### src/rtl/multicycle_ctrl_pkg.sv
// Shared encodings for the multi-cycle control FSM and its ALU decoder.
// ILLEGAL_INSN_TRAP_EN adds the TRAP state encoding.
package multicycle_ctrl_pkg;

    localparam logic [4:0] ALU_ADD = 5'd0;
    localparam logic [4:0] ALU_SUB = 5'd1;
    localparam logic [4:0] ALU_AND = 5'd2;
    localparam logic [4:0] ALU_OR  = 5'd3;
    localparam logic [4:0] ALU_LUI = 5'd4;
    localparam logic [4:0] ALU_BEQ = 5'd5;
    localparam logic [4:0] ALU_BNE = 5'd6;
    localparam logic [4:0] ALU_BLT = 5'd7;
    localparam logic [4:0] ALU_BGE = 5'd8;

    localparam logic [6:0] OP_RTYPE  = 7'b0110011;
    localparam logic [6:0] OP_IMM    = 7'b0010011;
    localparam logic [6:0] OP_LUI    = 7'b0110111;
    localparam logic [6:0] OP_LOAD   = 7'b0000011;
    localparam logic [6:0] OP_STORE  = 7'b0100011;
    localparam logic [6:0] OP_BRANCH = 7'b1100011;
    localparam logic [6:0] OP_JAL    = 7'b1101111;

    localparam logic [1:0] WB_ALU = 2'd0;
    localparam logic [1:0] WB_MEM = 2'd1;
    localparam logic [1:0] WB_PC4 = 2'd2;

    typedef enum logic [2:0] {
        ST_FETCH     = 3'd0,
        ST_DECODE    = 3'd1,
        ST_EXECUTE   = 3'd2,
        ST_MEM       = 3'd3,
        ST_WRITEBACK = 3'd4
`ifdef ILLEGAL_INSN_TRAP_EN
        , ST_TRAP    = 3'd5
`endif
    } state_t;

    typedef enum logic [2:0] {
        CLS_ALU,
        CLS_LOAD,
        CLS_STORE,
        CLS_BRANCH,
        CLS_JAL,
        CLS_ILLEGAL
    } insn_class_t;

endpackage

### src/rtl/multicycle_ctrl_alu_decoder.sv
// Combinational decode of opcode/funct3/funct7 into ALU function, instruction
// class and an illegal-encoding flag.
module alu_decoder
    import multicycle_ctrl_pkg::*;
#(
    parameter int ALU_FUNC_W = 5
) (
    input  logic [6:0]            opcode,
    input  logic [2:0]            funct3,
    input  logic [6:0]            funct7,
    output logic [ALU_FUNC_W-1:0] alu_func,
    output insn_class_t           cls,
    output logic                  illegal
);

    always_comb begin
        alu_func = ALU_ADD;
        cls      = CLS_ILLEGAL;
        case (opcode)
            OP_RTYPE: begin
                case (funct3)
                    3'b000: begin
                        if (funct7 == 7'b0000000) begin
                            alu_func = ALU_ADD;
                            cls      = CLS_ALU;
                        end else if (funct7 == 7'b0100000) begin
                            alu_func = ALU_SUB;
                            cls      = CLS_ALU;
                        end
                    end
                    3'b111: begin
                        alu_func = ALU_AND;
                        cls      = CLS_ALU;
                    end
                    3'b110: begin
                        alu_func = ALU_OR;
                        cls      = CLS_ALU;
                    end
                    default: ;
                endcase
            end
            OP_IMM: begin
                if (funct3 == 3'b000) begin
                    alu_func = ALU_ADD;
                    cls      = CLS_ALU;
                end
            end
            OP_LUI: begin
                alu_func = ALU_LUI;
                cls      = CLS_ALU;
            end
            OP_LOAD:  cls = CLS_LOAD;
            OP_STORE: cls = CLS_STORE;
            OP_BRANCH: begin
                case (funct3)
                    3'b000: begin alu_func = ALU_BEQ; cls = CLS_BRANCH; end
                    3'b001: begin alu_func = ALU_BNE; cls = CLS_BRANCH; end
                    3'b100: begin alu_func = ALU_BLT; cls = CLS_BRANCH; end
                    3'b101: begin alu_func = ALU_BGE; cls = CLS_BRANCH; end
                    default: ;
                endcase
            end
            OP_JAL: cls = CLS_JAL;
            default: ;
        endcase
    end

    assign illegal = (cls == CLS_ILLEGAL);

endmodule

### src/rtl/multicycle_ctrl.sv
// Main control FSM of the multi-cycle core: fetch, decode, execute, mem, writeback.
// Define ILLEGAL_INSN_TRAP_EN to add the TRAP state and trap output.
module multicycle_ctrl
    import multicycle_ctrl_pkg::*;
#(
    parameter int ALU_FUNC_W = 5,
    parameter int STATE_W    = 3
) (
    input  logic                  clk,
    input  logic                  rst_n,
    input  logic [6:0]            opcode,
    input  logic [2:0]            funct3,
    input  logic [6:0]            funct7,
    input  logic                  branch_taken,
    input  logic                  mem_ack,
    output logic [ALU_FUNC_W-1:0] alu_func,
    output logic                  ir_write,
    output logic                  pc_write,
    output logic                  pc_src,
    output logic                  reg_write,
    output logic [1:0]            wb_sel,
    output logic                  mem_req,
    output logic                  mem_we,
    output logic [STATE_W-1:0]    state,
    output logic                  instr_retired
`ifdef ILLEGAL_INSN_TRAP_EN
    ,
    output logic                  trap
`endif
);

    state_t                  cur_state;
    logic [ALU_FUNC_W-1:0]   dec_alu;
    insn_class_t             cls;
    logic                    illegal;
    logic                    in_exe;
    logic                    fetch_done;
    logic                    mem_done;
    logic                    exe_redirect;
    logic                    exe_retire;

    alu_decoder #(.ALU_FUNC_W(ALU_FUNC_W)) u_dec (
        .opcode   (opcode),
        .funct3   (funct3),
        .funct7   (funct7),
        .alu_func (dec_alu),
        .cls      (cls),
        .illegal  (illegal)
    );

    // mem_req is registered, so the first fetch after reset waits one idle cycle
    always_ff @(posedge clk or negedge rst_n) begin
        if (!rst_n) begin
            cur_state <= ST_FETCH;
            alu_func  <= ALU_ADD;
            mem_req   <= 1'b0;
            mem_we    <= 1'b0;
            wb_sel    <= WB_ALU;
`ifdef ILLEGAL_INSN_TRAP_EN
            trap      <= 1'b0;
`endif
        end else begin
            case (cur_state)
                ST_FETCH: begin
                    if (!mem_req) begin
                        mem_req <= 1'b1;
                    end else if (mem_ack) begin
                        mem_req   <= 1'b0;
                        cur_state <= ST_DECODE;
                    end
                end
                ST_DECODE: begin
                    cur_state <= ST_EXECUTE;
                    alu_func  <= dec_alu;
                    wb_sel    <= (cls == CLS_JAL) ? WB_PC4 : WB_ALU;
                end
                ST_EXECUTE: begin
                    alu_func  <= ALU_ADD;
                    wb_sel    <= WB_ALU;
                    mem_req   <= 1'b1;
                    cur_state <= ST_FETCH;
                    case (cls)
                        CLS_ALU: begin
                            mem_req   <= 1'b0;
                            cur_state <= ST_WRITEBACK;
                        end
                        CLS_LOAD: begin
                            wb_sel    <= WB_MEM;
                            cur_state <= ST_MEM;
                        end
                        CLS_STORE: begin
                            mem_we    <= 1'b1;
                            cur_state <= ST_MEM;
                        end
`ifdef ILLEGAL_INSN_TRAP_EN
                        CLS_ILLEGAL: begin
                            mem_req   <= 1'b0;
                            trap      <= 1'b1;
                            cur_state <= ST_TRAP;
                        end
`endif
                        default: ;
                    endcase
                end
                ST_MEM: begin
                    if (mem_ack) begin
                        // a store retires here and heads straight to the next fetch
                        mem_req   <= mem_we;
                        mem_we    <= 1'b0;
                        cur_state <= mem_we ? ST_FETCH : ST_WRITEBACK;
                    end
                end
                ST_WRITEBACK: begin
                    wb_sel    <= WB_ALU;
                    mem_req   <= 1'b1;
                    cur_state <= ST_FETCH;
                end
`ifdef ILLEGAL_INSN_TRAP_EN
                ST_TRAP: cur_state <= ST_TRAP;
`endif
                default: begin
                    alu_func  <= ALU_ADD;
                    mem_req   <= 1'b0;
                    mem_we    <= 1'b0;
                    wb_sel    <= WB_ALU;
                    cur_state <= ST_FETCH;
                end
            endcase
        end
    end

    assign in_exe       = (cur_state == ST_EXECUTE);
    assign fetch_done   = (cur_state == ST_FETCH) && mem_req && mem_ack;
    assign mem_done     = (cur_state == ST_MEM) && mem_req && mem_ack;
    assign exe_redirect = in_exe && ((cls == CLS_JAL) || ((cls == CLS_BRANCH) && branch_taken));
`ifdef ILLEGAL_INSN_TRAP_EN
    assign exe_retire   = in_exe && ((cls == CLS_BRANCH) || (cls == CLS_JAL));
`else
    assign exe_retire   = in_exe && ((cls == CLS_BRANCH) || (cls == CLS_JAL) || illegal);
`endif

    assign ir_write      = fetch_done;
    assign pc_write      = fetch_done || exe_redirect;
    assign pc_src        = exe_redirect;
    assign reg_write     = (cur_state == ST_WRITEBACK) || (in_exe && (cls == CLS_JAL));
    assign instr_retired = (cur_state == ST_WRITEBACK) || (mem_done && mem_we) || exe_retire;
    assign state         = cur_state;

endmodule
### config.mk
export PLATFORM = asap7
export DESIGN_NAME = multicycle_ctrl
export DESIGN_NICKNAME = d
export VERILOG_FILES = /design/src/rtl/multicycle_ctrl_pkg.sv /design/src/rtl/multicycle_ctrl_alu_decoder.sv /design/src/rtl/multicycle_ctrl.sv
export SDC_FILE = /design/constraint.sdc
export NUM_CORES = 1
export LEC_CHECK = 0
export BUFFER_PORTS_ARGS = -buffer_cell BUFx4_ASAP7_75t_R
export CAP_MARGIN = 20
export CORE_UTILIZATION = 40
export CORNER = TC
export CTS_BUF_LIST = BUFx4_ASAP7_75t_R BUFx8_ASAP7_75t_R
export CTS_CLUSTER_DIAMETER = 40
export CTS_CLUSTER_SIZE = 20
export DETAILED_ROUTE_END_ITERATION = 12
export GPL_TIMING_DRIVEN = 0
export MAX_ROUTING_LAYER = M5
export PLACE_DENSITY = 0.69
export SETUP_SLACK_MARGIN = 40.0
export SYNTH_ARGS = -nofsm -noshare
export SYNTH_HDL_FRONTEND = slang
export SYNTH_SLANG_ARGS = --single-unit
export TNS_END_PERCENT = 5
### constraint.sdc
# times in ps, capacitances in fF
create_clock -name clk -period 293 [get_ports clk]
set_input_delay 58.6 -clock clk [delete_from_list [all_inputs] [get_ports clk]]
set_output_delay 58.6 -clock clk [all_outputs]
set_load 2 [all_outputs]
==> results_dict.tcl, run 1 <==
set metrics [dict create \
    ir_drop_v 0.00675 \
    outcome "complete, but fails checks" \
    drc 0 \
    ys_types 28 \
    violations "negative setup slack" \
    row_count 21 \
    cp_max_fo 2 \
    timing.rr.end "mem_req$_DFFE_PN0P_" \
    worst_ep_arrival_time_ps 259 \
    clock-sinks 11 \
    clock_skew_ps 1.77 \
    syn_area_um2 14.1 \
    yosys_warnings 1 \
    grt_max_degree 12 \
    clkTransAtPathRegs_ps 16 \
    cp.required_ps 234 \
    numCtsBuffers 3 \
    yosysTopAreaCell "DFFASRHQNx1" \
    tightest_slew_ps 53.3 \
    finalCriticalPeriod_ps 317 \
    final_cell_area_um2 20.7 \
    cp-start-kind "input pin" \
    critPathKind "input pin to output pin" \
    relSlewSlack_pct 83.3 \
    die_h_um 7.93 \
    avgViaCountPerCell 6.15 \
    grt.overflow.total 0 \
    reg2reg_from "state[1]$_DFFE_PN0P_" \
    synth_top_area_share_pct 29.7 \
    synthTopCellsByCount "INVx1 (22), AND3x1 (19), AO21x1 (13)" \
    gp_congestion 0.518 \
    drt_iter0_markers 23 \
    wirelength_um 336 \
    wl_per_cell_um 1.56 \
    rsz0062_at_grt "yes" \
    cts_tree "built" \
    rrSetupSlack_ps 6 \
    crit_path_start "funct7[1]" \
    p_leak_nw 18.7 \
    power.total_mw 0.254 \
    die_w_um 7.93 \
    placed_area_um2 19.3 \
    dp_hpwl_um 279 \
    insertion_delay_ps 48 \
    firstDrtPassIters 4 \
    crit_path_end_kind "output pin" \
    cts_buffer_depth 2 \
    finalWorstSetupSlack_ps -24.3 \
    grt_pass1_vias 1254 \
    reg2reg_depth 8 \
    die-area_um2 62.8 \
    htreeDepth 1 \
    io_pins 38 \
    finalCritPeriodShare_pct 108 \
    async_flop_share_pct 100 \
    grt_usage_pct 9.12 \
    setup_viol 4 \
    ys.flop_type "DFFASRHQNx1" \
    fmax_mhz 3150 \
    nets 196 \
    hold_viol 0 \
    p_per_area_mw_per_mm2 12200 \
    syn_avg_cell_area_um2 0.114 \
    synthMostInstantiatedCell "INVx1" \
    core-area_um2 33.4 \
    hold_class "input pin to async pin" \
    postSynthCellCount 123 \
    synthTopCellsByArea "DFFASRHQNx1 (30%), AND3x1 (12%), AO21x1 (8.1%)" \
    antennaDiodeCount 0 \
    start_util_pct 42.1 \
    grt_pass1_wl_um 547 \
    vias 1329 \
    syn2layout_area_growth_pct 47.5 \
    yosys_register_bits 11 \
    drive_gt1_share_pct 43.7 \
    seq_area_frac_synth_pct 29.7 \
    io_buffers 35 \
    maxCapViolCount 0 \
    final_max_slew_viol_count 0 \
    detail-route-antenna-nets 0 \
    clock-root-buffer "BUFx4" \
]
[layout by cell type (no fill, tap or decap), drive strengths merged]
| master | instances |
|---|---|
| AND3 | 19 |
| OAI21 | 1 |
| AND5 | 1 |
| DFFASRHQN | 11 |
| XNOR2 | 1 |
| AO21 | 13 |
| OR4 | 5 |
| AO221 | 2 |
| NAND2 | 6 |
| AO32 | 5 |
| AO22 | 1 |
| OR3 | 4 |
| OR2 | 1 |
| OA211 | 2 |
| AOI211 | 1 |
| AOI221 | 1 |
| AND2 | 6 |
| INV | 22 |
| OA21 | 6 |
| TIELO | 1 |
| NOR2 | 2 |
| AOI21 | 1 |
| BUF | 46 |
| TIEHI | 11 |
| AND4 | 5 |
[worst max path at each step]
stage,endpoint,slack [ps],depth (start not counted)
after global routing,instr_retired,-27,7
final,instr_retired,-24,7
after CTS,instr_retired,-24,7
after detailed placement,instr_retired,-49,7
after global placement,instr_retired,-50,7
after floorplan,instr_retired,-1,6
[metrics by stage]
| stage | instances | utilization, % | hold WS [ps] | setup TNS [ps] | worst slack (ps) |
|---|---|---|---|---|---|
| 3_3_place_gp | 210 | 57.8 | 62.9 | -152 | -49.5 |
| 5_1_grt | 216 | 62.1 | 8.79 | -85.1 | -26.8 |
| 4_1_cts | 215 | 61.6 | 9.54 | -61.8 | -24.5 |
| 6_report | 216 | 62.1 | 9.48 | -60.7 | -24.3 |
| 2_1_floorplan | 133 | - | 37.4 | -0.998 | -0.998 |
| 3_5_place_dp | 210 | 57.8 | 62.9 | -161 | -48.6 |
[what timing repair did]
item / in CTS / in global routing
hold buffers: 0 / 0
setup endpoints to repair: 11 / 7
pin swaps: 14 / 6
setup buffers: 1 / 1
cloned: 0 / 0
resized for setup: 25 / 3
[where the power goes]
part,total (mW),internal (mW),switching (mW)
Clock,0.0394,0.0243,0.0151
Sequential,0.0479,0.0418,0.00604
Combinational,0.166,0.0886,0.0778
Total,0.254,0.155,0.0990
[critical path, cell delays in order]
cell     delay (ps)
BUFx6f           13
OR4x1            36
OR4x1            41
AND4x2           21
OR3x1            32
AO221x2          38
BUFx6f           19
[cell families (layout without fill, tap and decap cells)]
group	count (synthesis)	after routing	share of synthesized area, %
flip-flops	11	11	29.7
XOR/XNOR	1	1	1.14
buffers and inverters	27	68	10.5
AO/OA/AOI/OAI	33	33	25.7
AND/OR/NAND/NOR	49	49	32.4
other	2	12	0.622
[sequential cells by signal (all words and copies together) (netlist names)]
signal	count
mem_req	1
state	3
alu_func	4
wb_sel	2
mem_we	1
[layout make-up]
type / count / area (um2)
Multi-Input combinational cell: 83 / 8.79
Buffer: 5 / 0.583
Clock buffer: 4 / 0.408
Fill cell: 201 / 12.6
Tie cell: 12 / 0.525
Timing Repair Buffer: 37 / 3.99
Tap cell: 42 / 1.22
Sequential cell: 11 / 4.17
Inverter: 22 / 1.04
[metal layers]
metal / part of all wire (%) / GRT usage [%] / routed length (um)
M7: 0 / - / 0
M3: 47 / 14.1 / 159
M2: 34 / 14.4 / 114
M6: 0 / - / 0
M5: 8.3 / 4.07 / 28
M4: 10 / 1.65 / 34
(Power assumes the default switching activity.)
==> inputs of run 2 (changes only) <==
BUFFER_PORTS_ARGS = default   (was -buffer_cell BUFx4_ASAP7_75t_R)
DONT_BUFFER_PORTS = 1   (was default)
PLACE_DENSITY = default   (was 0.69)
==> results_dict.tcl, run 2 (same netlist as run 1, synthesis figures left out) <==
set metrics [dict create \
    outcome "complete, but fails checks" \
    violations "negative setup slack" \
    die_h_um 7.93 \
    largest_reg_flops 4 \
    htreeDepth 1 \
    grt_pass1_vias 1165 \
    hold_class "input pin to async pin" \
    drc 0 \
    hold_ws_ps 9.34 \
    critPathKind "input pin to output pin" \
    fmax_mhz 3360 \
    clkTransAtPathRegs_ps 16 \
    final_util_pct 52.1 \
    rsz0062_at_grt "yes" \
    dr.max_layer_used "M5" \
    wl_m3_um 155 \
    setup_viol 1 \
    final_common_cell "INVx1" \
    insertion_delay_ps 48 \
    finalCriticalPeriod_ps 297 \
    wl_m4_um 35 \
    grt_pass1_wl_um 512 \
    syn2layout_area_growth_pct 23.8 \
    p_leak_nw 13.5 \
    tightest_slew_ps 55.0 \
    cts_buffer_depth 2 \
    drt-m2-wl_um 113 \
    io_buffers 0 \
    cts_tree "built" \
    hold_viol 0 \
    gp_congestion 0.553 \
    clock-sinks 11 \
    power.total_mw 0.228 \
    crit_path_end_kind "output pin" \
    die_w_um 7.93 \
    cp_max_fo 2 \
    place_ws_ps -12.5 \
    start_util_pct 42.1 \
    avgViaCountPerCell 6.81 \
    ir_drop_v 0.00775 \
    regMostFlops "alu_func" \
    final_max_slew_viol_count 0 \
    finalCritPeriodShare_pct 101 \
    dp_hpwl_um 261 \
    drt_iter0_markers 33 \
    cp.required_ps 234 \
    nets 163 \
    final_cell_area_um2 17.4 \
    io_pins 38 \
    die-area_um2 62.8 \
    p_per_area_mw_per_mm2 13100 \
    core-area_um2 33.4 \
    finalWorstSetupSlack_ps -4.34 \
    firstDrtPassIters 3 \
    clock-root-buffer "BUFx4" \
    clock_skew_ps 1.74 \
    grt.overflow.total 0 \
    cp-start-kind "input pin" \
    vias 1246 \
    worst_ep_arrival_time_ps 239 \
    grt_usage_pct 8.54 \
    detail-route-antenna-nets 0 \
    grt_max_degree 12 \
    wirelength_um 336 \
    wl_per_cell_um 1.84 \
    final_cell_mix "INVx1 (19), AND3x1 (14), AO21x1 (12), DFFASRHQNx1 (11), TIEHIx1 (11)" \
    placed_area_um2 15.7 \
    numCtsBuffers 3 \
    maxCapViolCount 0 \
    relSlewSlack_pct 82.8 \
    antennaDiodeCount 0 \
    row_count 21 \
    drive_gt1_share_pct 31.2 \
]
[run 2: cell count changes in the layout (fill, tap and decap cells not counted), sizes merged]
cell | previous run | this run
BUF | 46 | 13
[run 2: layout make-up]
| type | instances | area [um2] |
|---|---|---|
| Buffer | 5 | 0.714 |
| Clock buffer | 4 | 0.408 |
| Fill cell | 180 | 16.0 |
| Inverter | 22 | 1.06 |
| Multi-Input combinational cell | 83 | 8.95 |
| Sequential cell | 11 | 4.17 |
| Tap cell | 42 | 1.22 |
| Tie cell | 12 | 0.525 |
| Timing Repair Buffer | 4 | 0.335 |
[run 2: what timing repair did]
item / 4_1_cts / 5_1_grt
resized for setup: 19 / 2
endpoints found under the hold margin: 11 / 0
hold buffers: 1 / 0
setup buffers: 2 / 1
pin swaps: 12 / 11
setup endpoints to repair: 12 / 6
[run 2: final timing paths]
check / from / to / slack, ps / cells past startpoint
max: funct3[2] / instr_retired / -4 / 6
min: rst_n / state[1]$_DFFE_PN0P_ / 9 / 1
max reg2reg: state[0]$_DFFE_PN0P_ / mem_req$_DFFE_PN0P_ / 11 / 7
min reg2reg: mem_we$_DFFE_PN0P_ / state[2]$_DFFE_PN0P_ / 74 / 2
max in group asynchronous: rst_n / mem_we$_DFFE_PN0P_ / 269 / 1
min in group clk: opcode[5] / mem_we$_DFFE_PN0P_ / 17 / 1
[run 2: worst max-delay path: stages]
cell	delay (ps)
BUFx12f	13
OR3x1	31
OR4x1	39
AND4x2	23
OR3x1	33
AO221x2	42
[run 2: routing by layer]
| layer | up-vias | track usage, % |
|---|---|---|
| M1 | 462 | - |
| M2 | 661 | 13.1 |
| M3 | 92 | 12.9 |
| M4 | 31 | 3.86 |
| M5 | 0 | 2.14 |
| M6 | 0 | - |
| M7 | - | - |
[run 2: per-stage QoR]
step / std cells / setup TNS [ps]
2_1_floorplan: 133 / -0.998
3_3_place_gp: 175 / -11.7
3_5_place_dp: 175 / -12.5
4_1_cts: 182 / -8.05
5_1_grt: 183 / -9.34
6_report: 183 / -4.34
[run 2: power by group]
group | total [mW] | internal (mW) | switching [mW]
sequential | 0.0483 | 0.0418 | 0.00649
clock | 0.0396 | 0.0243 | 0.0153
combinational | 0.140 | 0.0655 | 0.0742
total | 0.228 | 0.132 | 0.0960
